`src/rtl/regbank_pkg.sv`:
```
// regbank_pkg: shared defaults and address-width helper for the register bank.
package regbank_pkg;
  localparam int DEF_WIDTH = 8;
  localparam int DEF_DEPTH = 8;
  function automatic int clog2(input int v);
    int r;
    r = 0;
    for (int i = 0; i < 31; i++) if ((1 << i) < v) r = i + 1;
    return r;
  endfunction
endpackage

```
`src/rtl/regbank_rdport.sv`:
```
// regbank_rdport: one registered read port with write-first bypass, clear-first and r0 masking.
module regbank_rdport
  import regbank_pkg::*;
#(
  parameter int WIDTH   = DEF_WIDTH,
  parameter int DEPTH   = DEF_DEPTH,
  parameter int ZERO_R0 = 1,
  parameter int AW      = clog2(DEPTH)
) (
  input  logic                        clk,
  input  logic                        rst,
  input  logic [DEPTH-1:0][WIDTH-1:0] regs_i,
  input  logic                        we_i,
  input  logic [AW-1:0]               waddr_i,
  input  logic [WIDTH-1:0]            wdata_i,
  input  logic                        clr_i,
  input  logic                        re_i,
  input  logic [AW-1:0]               raddr_i,
  output logic [WIDTH-1:0]            rdata_o,
  output logic                        rvalid_o
);
  logic [WIDTH-1:0] hit, rdata_d, rdata_q;
  logic             rvalid_q;
  // clear and r0 masking dominate the bypassed value, so the read sees the state after this edge
  always_comb begin
    hit     = (we_i && waddr_i == raddr_i) ? wdata_i : regs_i[raddr_i];
    rdata_d = !re_i ? rdata_q : (clr_i || (ZERO_R0 != 0 && raddr_i == '0)) ? '0 : hit;
  end
  always_ff @(posedge clk or posedge rst)
    if (rst) begin
      rdata_q  <= '0;
      rvalid_q <= 1'b0;
    end else begin
      rdata_q  <= rdata_d;
      rvalid_q <= re_i;
    end
  assign rdata_o  = rdata_q;
  assign rvalid_o = rvalid_q;
endmodule

```
`src/rtl/regbank.sv`:
```
// regbank: DEPTH x WIDTH register file, one write port, two registered read ports, sync clear.
module regbank
  import regbank_pkg::*;
#(
  parameter int WIDTH   = DEF_WIDTH,
  parameter int DEPTH   = DEF_DEPTH,
  parameter int ZERO_R0 = 1,
  localparam int AW     = clog2(DEPTH)
) (
  input  logic             clk,
  input  logic             rst,
  input  logic             we,
  input  logic [AW-1:0]    waddr,
  input  logic [WIDTH-1:0] wdata,
  input  logic             clr,
  input  logic             rea,
  input  logic [AW-1:0]    raddr_a,
  output logic [WIDTH-1:0] rdata_a,
  input  logic             reb,
  input  logic [AW-1:0]    raddr_b,
  output logic [WIDTH-1:0] rdata_b,
  output logic             rvalid_a,
  output logic             rvalid_b
);
  logic [DEPTH-1:0][WIDTH-1:0] mem_q;
  logic [DEPTH-1:0]            wen;
  always_comb begin
    wen        = '0;
    wen[waddr] = we;
    wen[0]     = wen[0] & (ZERO_R0 == 0);
  end
  always_ff @(posedge clk or posedge rst)
    if (rst) mem_q <= '0;
    else for (int i = 0; i < DEPTH; i++) mem_q[i] <= clr ? '0 : wen[i] ? wdata : mem_q[i];
  regbank_rdport #(.WIDTH(WIDTH), .DEPTH(DEPTH), .ZERO_R0(ZERO_R0), .AW(AW)) u_rd_a (
    .clk(clk), .rst(rst), .regs_i(mem_q), .we_i(we), .waddr_i(waddr), .wdata_i(wdata),
    .clr_i(clr), .re_i(rea), .raddr_i(raddr_a), .rdata_o(rdata_a), .rvalid_o(rvalid_a)
  );
  regbank_rdport #(.WIDTH(WIDTH), .DEPTH(DEPTH), .ZERO_R0(ZERO_R0), .AW(AW)) u_rd_b (
    .clk(clk), .rst(rst), .regs_i(mem_q), .we_i(we), .waddr_i(waddr), .wdata_i(wdata),
    .clr_i(clr), .re_i(reb), .raddr_i(raddr_b), .rdata_o(rdata_b), .rvalid_o(rvalid_b)
  );
endmodule
```
`config.mk`:
```
export PLATFORM = ihp-sg13g2
export DESIGN_NAME = regbank
export DESIGN_NICKNAME = d
export VERILOG_FILES = /design/src/rtl/regbank_pkg.sv /design/src/rtl/regbank_rdport.sv /design/src/rtl/regbank.sv
export SDC_FILE = /design/constraint.sdc
export NUM_CORES = 1
export LEC_CHECK = 0
export BUFFER_PORTS_ARGS = -buffer_cell sg13g2_buf_2
export CAP_MARGIN = 25
export CORE_MARGIN = 22
export CORE_UTILIZATION = 60
export CTS_BUF_LIST = sg13g2_buf_16
export CTS_CLUSTER_SIZE = 5
export DETAILED_ROUTE_END_ITERATION = 10
export HOLD_SLACK_MARGIN = 0.02
export PLACE_DENSITY = 0.82
export SLEW_MARGIN = 10
export SYNTH_ARGS = -nofsm -noshare
export SYNTH_HDL_FRONTEND = slang
export SYNTH_SLANG_ARGS = --single-unit
```
`constraint.sdc`:
```
create_clock -name clk -period 2.6 [get_ports clk]
set_input_delay 0.52 -clock clk [delete_from_list [all_inputs] [get_ports clk]]
set_output_delay 0.52 -clock clk [all_outputs]
set_load 0.01 [all_outputs]
```
==> results of run 1 <==
## worst max-delay path, stage by stage
cell	delay, ns
buf_2	0.07
buf_1	0.19
xnor2_1	0.14
nand4_1	0.25
buf_1	0.19
and3_1	0.20
a21o_1	0.14
## cells by family after synthesis
group,after synthesis,synth area share
AO/OA/AOI/OAI,118,0.147
XOR/XNOR,6,0.0107
buffers and inverters,60,0.0780
flip-flops,74,0.446
multiplexers,42,0.0988
AND/OR/NAND/NOR,209,0.219
## power by group through the flow
stage          combinational, mW  sequential [mW]  clock (mW)
2_1_floorplan              0.164             1.62           0
3_3_place_gp               0.224             1.62           0
3_5_place_dp               0.228             1.62           0
4_1_cts                    0.233             1.61        1.34
5_1_grt                    0.254             1.61        1.39
6_report                   0.236             1.61        1.33
## registers in the layout (all words and copies together), names as in the netlist
register	flops
mem_q	56
u_rd_a.rdata_o	8
u_rd_a.rvalid_o	1
u_rd_b.rvalid_o	1
u_rd_b.rdata_o	8
## metrics by stage
stage	setup WS (ns)	total power, mW	instance area [um^2]
final	1.00	3.17	9120
after CTS	1.04	3.18	9120
after global placement	0.904	1.84	8320
after floorplan	0.584	1.78	8120
after detailed placement	0.851	1.85	8320
after global routing	0.927	3.25	9120
## routing by layer
metal   part of all wire  vias to the layer above  track usage
Metal5            0.0033                        -            0
Metal4              0.11                       11       0.0113
Metal3              0.43                      273        0.150
Metal2              0.46                     1974        0.249
Metal1                 -                     1947            -
## layout make-up
| class | count | area, um^2 |
|---|---|---|
| fillers | 601 | 4050 |
| multi-input cells | 375 | 3860 |
| flip-flops and latches | 74 | 3630 |
| repair buffers | 97 | 780 |
| clock buffers | 17 | 771 |
| inverters | 10 | 54.4 |
| clock inverters | 6 | 32.7 |
## how the worst max path moves through the flow
stage,from,to,slack (ns),cells past startpoint
after global placement,raddr_a[0],u_rd_a.rdata_o[2]$_DFFE_PP0P_,0.90,7
after detailed placement,raddr_b[0],u_rd_b.rdata_o[6]$_DFFE_PP0P_,0.85,9
after global routing,raddr_b[0],u_rd_b.rdata_o[6]$_DFFE_PP0P_,0.93,9
after floorplan,rst,mem_q[10]$_DFFE_PP0P_,0.58,1
after CTS,raddr_a[0],u_rd_a.rdata_o[6]$_DFFE_PP0P_,1.04,7
final,raddr_a[0],u_rd_a.rdata_o[6]$_DFFE_PP0P_,1.00,7
## cell usage in the layout (no fill, tap or decap), types with 6 or more instances in the layout
master / instances
nand2_1: 91
dfrbpq_1: 74
buf_1: 55
a21oi_1: 48
buf_2: 42
mux2_1: 40
o21ai_1: 40
nand2b_1: 29
nand3_1: 24
buf_16: 17
inv_1: 16
a221oi_1: 14
nor3_1: 14
nor2_1: 12
nor2b_1: 11
a21o_1: 8
nand3b_1: 8
a22oi_1: 8
nor2_2: 6
xnor2_1: 6
==> flow_summary_export.csv, run 1 <==
group,metric,value,unit
floorplan,die_x,160,um
pwr,p_int,2.63,mW
floorplan,top_level_ports,41,
critical_path,required,2.70,ns
critical_path,worst_setup_path_end_kind,"flip-flop",
final_layout,antennaDiodeCount,0,
pwr,combPwrFrac,0.074,
floorplan,num_rows,30,
synthesis,synth-seq-area-share,0.446,
drt,wl_metal3,8120,um
synthesis,synthTopCellsByArea,"dfrbpq_1, mux2_1, nand2_1, a21oi_1, o21ai_1",
final_layout,drive_gt1_frac,0.116,
hold_path,holdCritPathClass,"reg2reg",
timing,drv_fanout,1,
global_routing,grt_pass1_vias,4055,
clocking,hold_buffers,0,
clocking,cts_tree,"done",
final_layout,syn_to_final_growth,12.4,%
timing,rsz0062_at_grt,"no",
synthesis,synth-seq-cells,74,
synthesis,synthTopCellsByCount,"nand2_1, dfrbpq_1, a21oi_1, mux2_1, o21ai_1",
pwr,leakage,314,nW
pwr,p_switching,546,uW
synthesis,yosys.area.top_type,"dfrbpq_1",
hold_path,hold-path-endpoint,"mem_q[63]$_DFFE_PP0P_",
placement,hpwl,13900,um
pwr,switching_share,0.172,
drt,vias_per_cell,7.26,
job,maxCapViolCount,0,
timing,tightest_slew,0.377,ns
critical_path,r2r_setup_slack,1.71,ns
drt,wl_metal2,8640,um
floorplan,die-height,160,um
clocking,cts_buffers,17,
critical_path,r2r_end,"u_rd_a.rdata_o[7]$_DFFE_PP0P_",
global_routing,grt_pass1_wl,28700,um
timing,slew_headroom,0.850,
drt,wire_per_inst,32.5,um
critical_path,critical_path_class,"in2reg",
global_routing,antenna_found_initial,0,
timing,max_freq,625,MHz
critical_path,crit_fanout,8,
synthesis,syn_area,0.00812,mm^2
clocking,cts_setup_buffers,0,
floorplan,taps,0,
critical_path,arrival,1.70,ns
global_routing,grt_max_degree,17,
floorplan,core,0.0132,mm^2
drt,via_count,4205,
placement,placed_cells,556,
drt,metal4_length,1980,um
drt,drt-initial-drc-count,374,
timing,min_period,1.60,ns
synthesis,synth_top_area_frac,0.446,
critical_path,reg2reg_depth,4,
synthesis,synth_nets,532,
critical_path,start_kind,"input pin",
run_status,violations,"max-fanout violations",
pwr,peakVddDrop,5060,uV
pwr,pwr-share-clk,0.420,
timing,period_share,0.615,
timing,hold_violations,0,
hold_path,hold_start,"mem_q[63]$_DFFE_PP0P_",
floorplan,start_util,0.616,
pwr,powerDensity,348,mW/mm^2
hold_path,hold_depth,2,
timing,setup_viol,0,
final_layout,fin_nets,598,
timing,timing.hold.ws,0.314,ns
synthesis,syn_area_per_cell,16.0,um^2
final_layout,final_cells,579,
critical_path,r2r_start,"mem_q[31]$_DFFE_PP0P_",
clocking,clockBufferDepth,2,
floorplan,die_area,0.0257,mm^2
synthesis,synth_cell_types,31,
run_status,outcome,"finished with violations",
final_layout,fin_util,0.693,
placement,io_buffers,40,
drt,first_pass_iters,4,
timing,final.setup_skew,0.0253,ns
synthesis,synth_ff_type,"dfrbpq_1",
timing,tns,0,ns
clocking,cts_resized,0,
clocking,cts_root_buf,"buf_16",
clocking,cts.htree.levels,4,
synthesis,yosysWarnings,1,
global_routing,overflow,0,
synthesis,syn_inst,509,
clocking,clk_latency,0.22,ns
clocking,cts.sinks,74,
placement,place.gp.congestion,0.540,
drt,ant_nets,0,
pwr,seqPwrFrac,0.506,
timing,slew_viol_final,0,
clocking,clkTransAtPathRegs,0.02,ns
drt,wl,18800,um
drt,drc_errors,0,
global_routing,grt_use_total,0.0995,
synthesis,synth.most_common_cell,"nand2_1",
(Power assumes the default switching activity.)
==> run 2, diff against run 1 <==
--- a/config.mk
+++ b/config.mk
@@ -5,15 +5,16 @@
 export SDC_FILE = /design/constraint.sdc
 export NUM_CORES = 1
 export LEC_CHECK = 0
+export ABC_AREA = 1
 export BUFFER_PORTS_ARGS = -buffer_cell sg13g2_buf_2
 export CAP_MARGIN = 25
 export CORE_MARGIN = 22
-export CORE_UTILIZATION = 60
+export CORE_UTILIZATION = 54
 export CTS_BUF_LIST = sg13g2_buf_16
 export CTS_CLUSTER_SIZE = 5
 export DETAILED_ROUTE_END_ITERATION = 10
 export HOLD_SLACK_MARGIN = 0.02
-export PLACE_DENSITY = 0.82
+export PLACE_DENSITY = 0.78
 export SLEW_MARGIN = 10
 export SYNTH_ARGS = -nofsm -noshare
 export SYNTH_HDL_FRONTEND = slang
==> constraint.sdc (replaced) <==
create_clock -name clk -period 1.4 [get_ports clk]
set_input_delay 0.28 -clock clk [delete_from_list [all_inputs] [get_ports clk]]
set_output_delay 0.28 -clock clk [all_outputs]
set_load 0.01 [all_outputs]
==> run 2 against run 1 <==
  * The run still ends with max-fanout violations unresolved
  * Clock power increased by 86%
  * Clock skew decreased by 0.020 ns
  * Critical path depth increased by 3
  * Via count decreased by 1.5%
  * Sequential share of layout area decreased by 1.0 points
  * Total power increased by 98%
  * Highest routed layer unchanged
==> flow_summary_export.csv, run 2 <==
group,metric,value,unit
synthesis,synth_simple_gate_area_frac,0.322,
global_routing,grt_pass1_vias,4069,
synthesis,syn_area_per_cell,13.8,um^2
drt,wl_metal2,9450,um
synthesis,syn_inst,594,
floorplan,num_rows,32,
critical_path,arrival,1.19,ns
synthesis,yosys.area.top_type,"dfrbpq_1",
timing,final.setup_skew,0.00522,ns
floorplan,taps,0,
pwr,finalPower,6.29,mW
pwr,powerDensity,671,mW/mm^2
placement,hpwl,13800,um
floorplan,die-height,167,um
synthesis,synth.most_common_cell,"nand2_1",
timing,tightest_slew,0.391,ns
global_routing,antenna_found_initial,0,
synthesis,synth_top_area_frac,0.442,
clocking,hold_buffers,0,
floorplan,core,0.0149,mm^2
synthesis,synth_xor_area_frac,0.00884,
critical_path,critical_path_class,"in2reg",
clocking,cts_setup_buffers,0,
clocking,cts_buffers,17,
drt,ant_nets,0,
synthesis,synthTopCellsByArea,"dfrbpq_1, nand2_1, mux2_1, nand3_1, o21ai_1",
clocking,clkTransAtPathRegs,0.02,ns
critical_path,crit_buf_inv,3,
drt,vias_per_cell,6.07,
hold_path,holdCritPathClass,"in2reg",
clocking,clk_latency,0.21,ns
run_status,violations,"max-fanout violations",
synthesis,muxShareOfSynthArea,0.0597,
final_layout,largest_reg_flops,56,
critical_path,path_common_cell,"nand2_1",
synthesis,synth_nets,617,
clocking,cts.sinks,74,
drt,via_count,4143,
drt,wl,17600,um
critical_path,crit_path_max_incr_delay,0.17,ns
final_layout,antennaDiodeCount,0,
final_layout,fin_nets,702,
global_routing,overflow,0,
pwr,leakage,401,nW
run_status,outcome,"finished with violations",
timing,slew_headroom,0.844,
global_routing,grt_max_degree,17,
floorplan,die_area,0.0280,mm^2
synthesis,synth_comb_area_leader,"simple AND/OR/NAND/NOR gates",
placement,place.gp.congestion,0.501,
timing,period_share,0.787,
floorplan,top_level_ports,41,
drt,metal4_length,1110,um
drt,wl_metal3,7000,um
synthesis,synth-seq-area-share,0.442,
floorplan,die_x,167,um
drt,drc_errors,0,
synthesis,yosysWarnings,1,
final_layout,regMostFlops,"mem_q",
placement,io_buffers,40,
floorplan,start_util,0.552,
timing,max_freq,907,MHz
final_layout,final_common_cell,"nand2_1",
synthesis,synth_cell_types,21,
placement,placed_cells,660,
final_layout,most-common-layout-cells,"nand2_1, dfrbpq_1, buf_2, inv_1, nand3_1",
drt,wire_per_inst,25.8,um
drt,first_pass_iters,4,
critical_path,slowest_stage,"nor2_2",
critical_path,crit_family,"simple AND/OR/NAND/NOR gates",
critical_path,required,1.49,ns
clocking,cts.htree.levels,4,
clocking,cts_root_buf,"buf_16",
clocking,cts_resized,0,
timing,rsz0062_at_grt,"no",
timing,setup_viol,0,
critical_path,start_kind,"input pin",
synthesis,synthTopCellsByCount,"nand2_1, dfrbpq_1, inv_1, nand3_1, o21ai_1",
final_layout,final_cells,683,
drt,drt-initial-drc-count,328,
synthesis,synth-seq-cells,74,
global_routing,grt_pass1_wl,27400,um
pwr,peakVddDrop,38900,uV
critical_path,worst_setup_path_end_kind,"flip-flop",
synthesis,synth_compound_area_frac,0.0692,
clocking,clockBufferDepth,2,
job,maxCapViolCount,0,
timing,tns,0,ns
timing,hold_violations,0,
timing,drv_fanout,1,
clocking,cts_tree,"done",
critical_path,crit_fanout,7,
global_routing,grt_use_total,0.0867,
final_layout,drive_gt1_frac,0.146,
final_layout,syn_to_final_growth,14.1,%
timing,min_period,1.10,ns
timing,slew_viol_final,0,
synthesis,synth_ff_type,"dfrbpq_1",
synthesis,syn_area,0.00821,mm^2
critical_path,path_cells,"buf_2, buf_1, nor2_2, buf_1, a21oi_1, nand3_1, nand2_1, nand2_1, nand2_1, nand2_1",
[run 2: final timing paths]
kind	start	end	slack, ns	depth (start not counted)
max	raddr_a[0]	u_rd_a.rdata_o[1]$_DFFE_PP0P_	0.30	10
min	rea	u_rd_a.rvalid_o$_DFF_PP0_	0.17	1
max reg2reg	mem_q[29]$_DFFE_PP0P_	u_rd_b.rdata_o[5]$_DFFE_PP0P_	0.48	10
min reg2reg	mem_q[56]$_DFFE_PP0P_	mem_q[56]$_DFFE_PP0P_	0.29	2
max in group asynchronous	rst	mem_q[58]$_DFFE_PP0P_	0.66	4
min in group asynchronous	rst	mem_q[63]$_DFFE_PP0P_	0.35	2
[run 2: logic make-up (layout without fill, tap and decap cells)]
kind of cell	count (synthesis)	after routing
XOR/XNOR	5	5
AO/OA/AOI/OAI	62	62
flip-flops	74	74
AND/OR/NAND/NOR	342	342
multiplexers	27	27
buffers and inverters	84	173
[run 2: final cells by class]
class | instances | area [um^2]
multi-input combinational | 436 | 3780
sequential | 74 | 3630
clock inverter | 6 | 32.7
inverter | 53 | 314
clock buffer | 17 | 771
fill | 780 | 5500
timing repair buffer | 97 | 849
[run 2: metrics by stage]
step                 util  worst slack (ns)  hold WS [ns]  cell area [um^2]
floorplan               -             0.269         0.268              8210
global placement    0.576             0.106         0.282              8560
detailed placement  0.576            0.0891         0.286              8560
CTS                 0.630             0.310         0.161              9370
global route        0.630             0.239         0.158              9370
finish              0.630             0.298         0.171              9370
[run 2: where the power goes]
group          total (mW)  switching [mW]  internal (mW)
clock                2.48           0.720           1.76
sequential           3.15          0.0672           3.09
combinational       0.652           0.396          0.256
[run 2: worst register-to-register path: stages (launching register included)]
cell and delay [ns]:
dfrbpq_1 0.17, inv_1 0.05, nand2_1 0.05, nand2_1 0.06, nor2b_1 0.12, nor2_1 0.06, nor2_1 0.08, nand2_1 0.07
nand2_1 0.04, nand2_1 0.05, nand2_1 0.04
[run 2: layer usage]
layer | up-vias | GRT usage | part of all wire
Metal3 | 196 | 0.126 | 0.40
Metal2 | 1847 | 0.231 | 0.54
Metal5 | - | 0 | 0.0015
Metal1 | 2098 | - | -
Metal4 | 2 | 0.00226 | 0.063
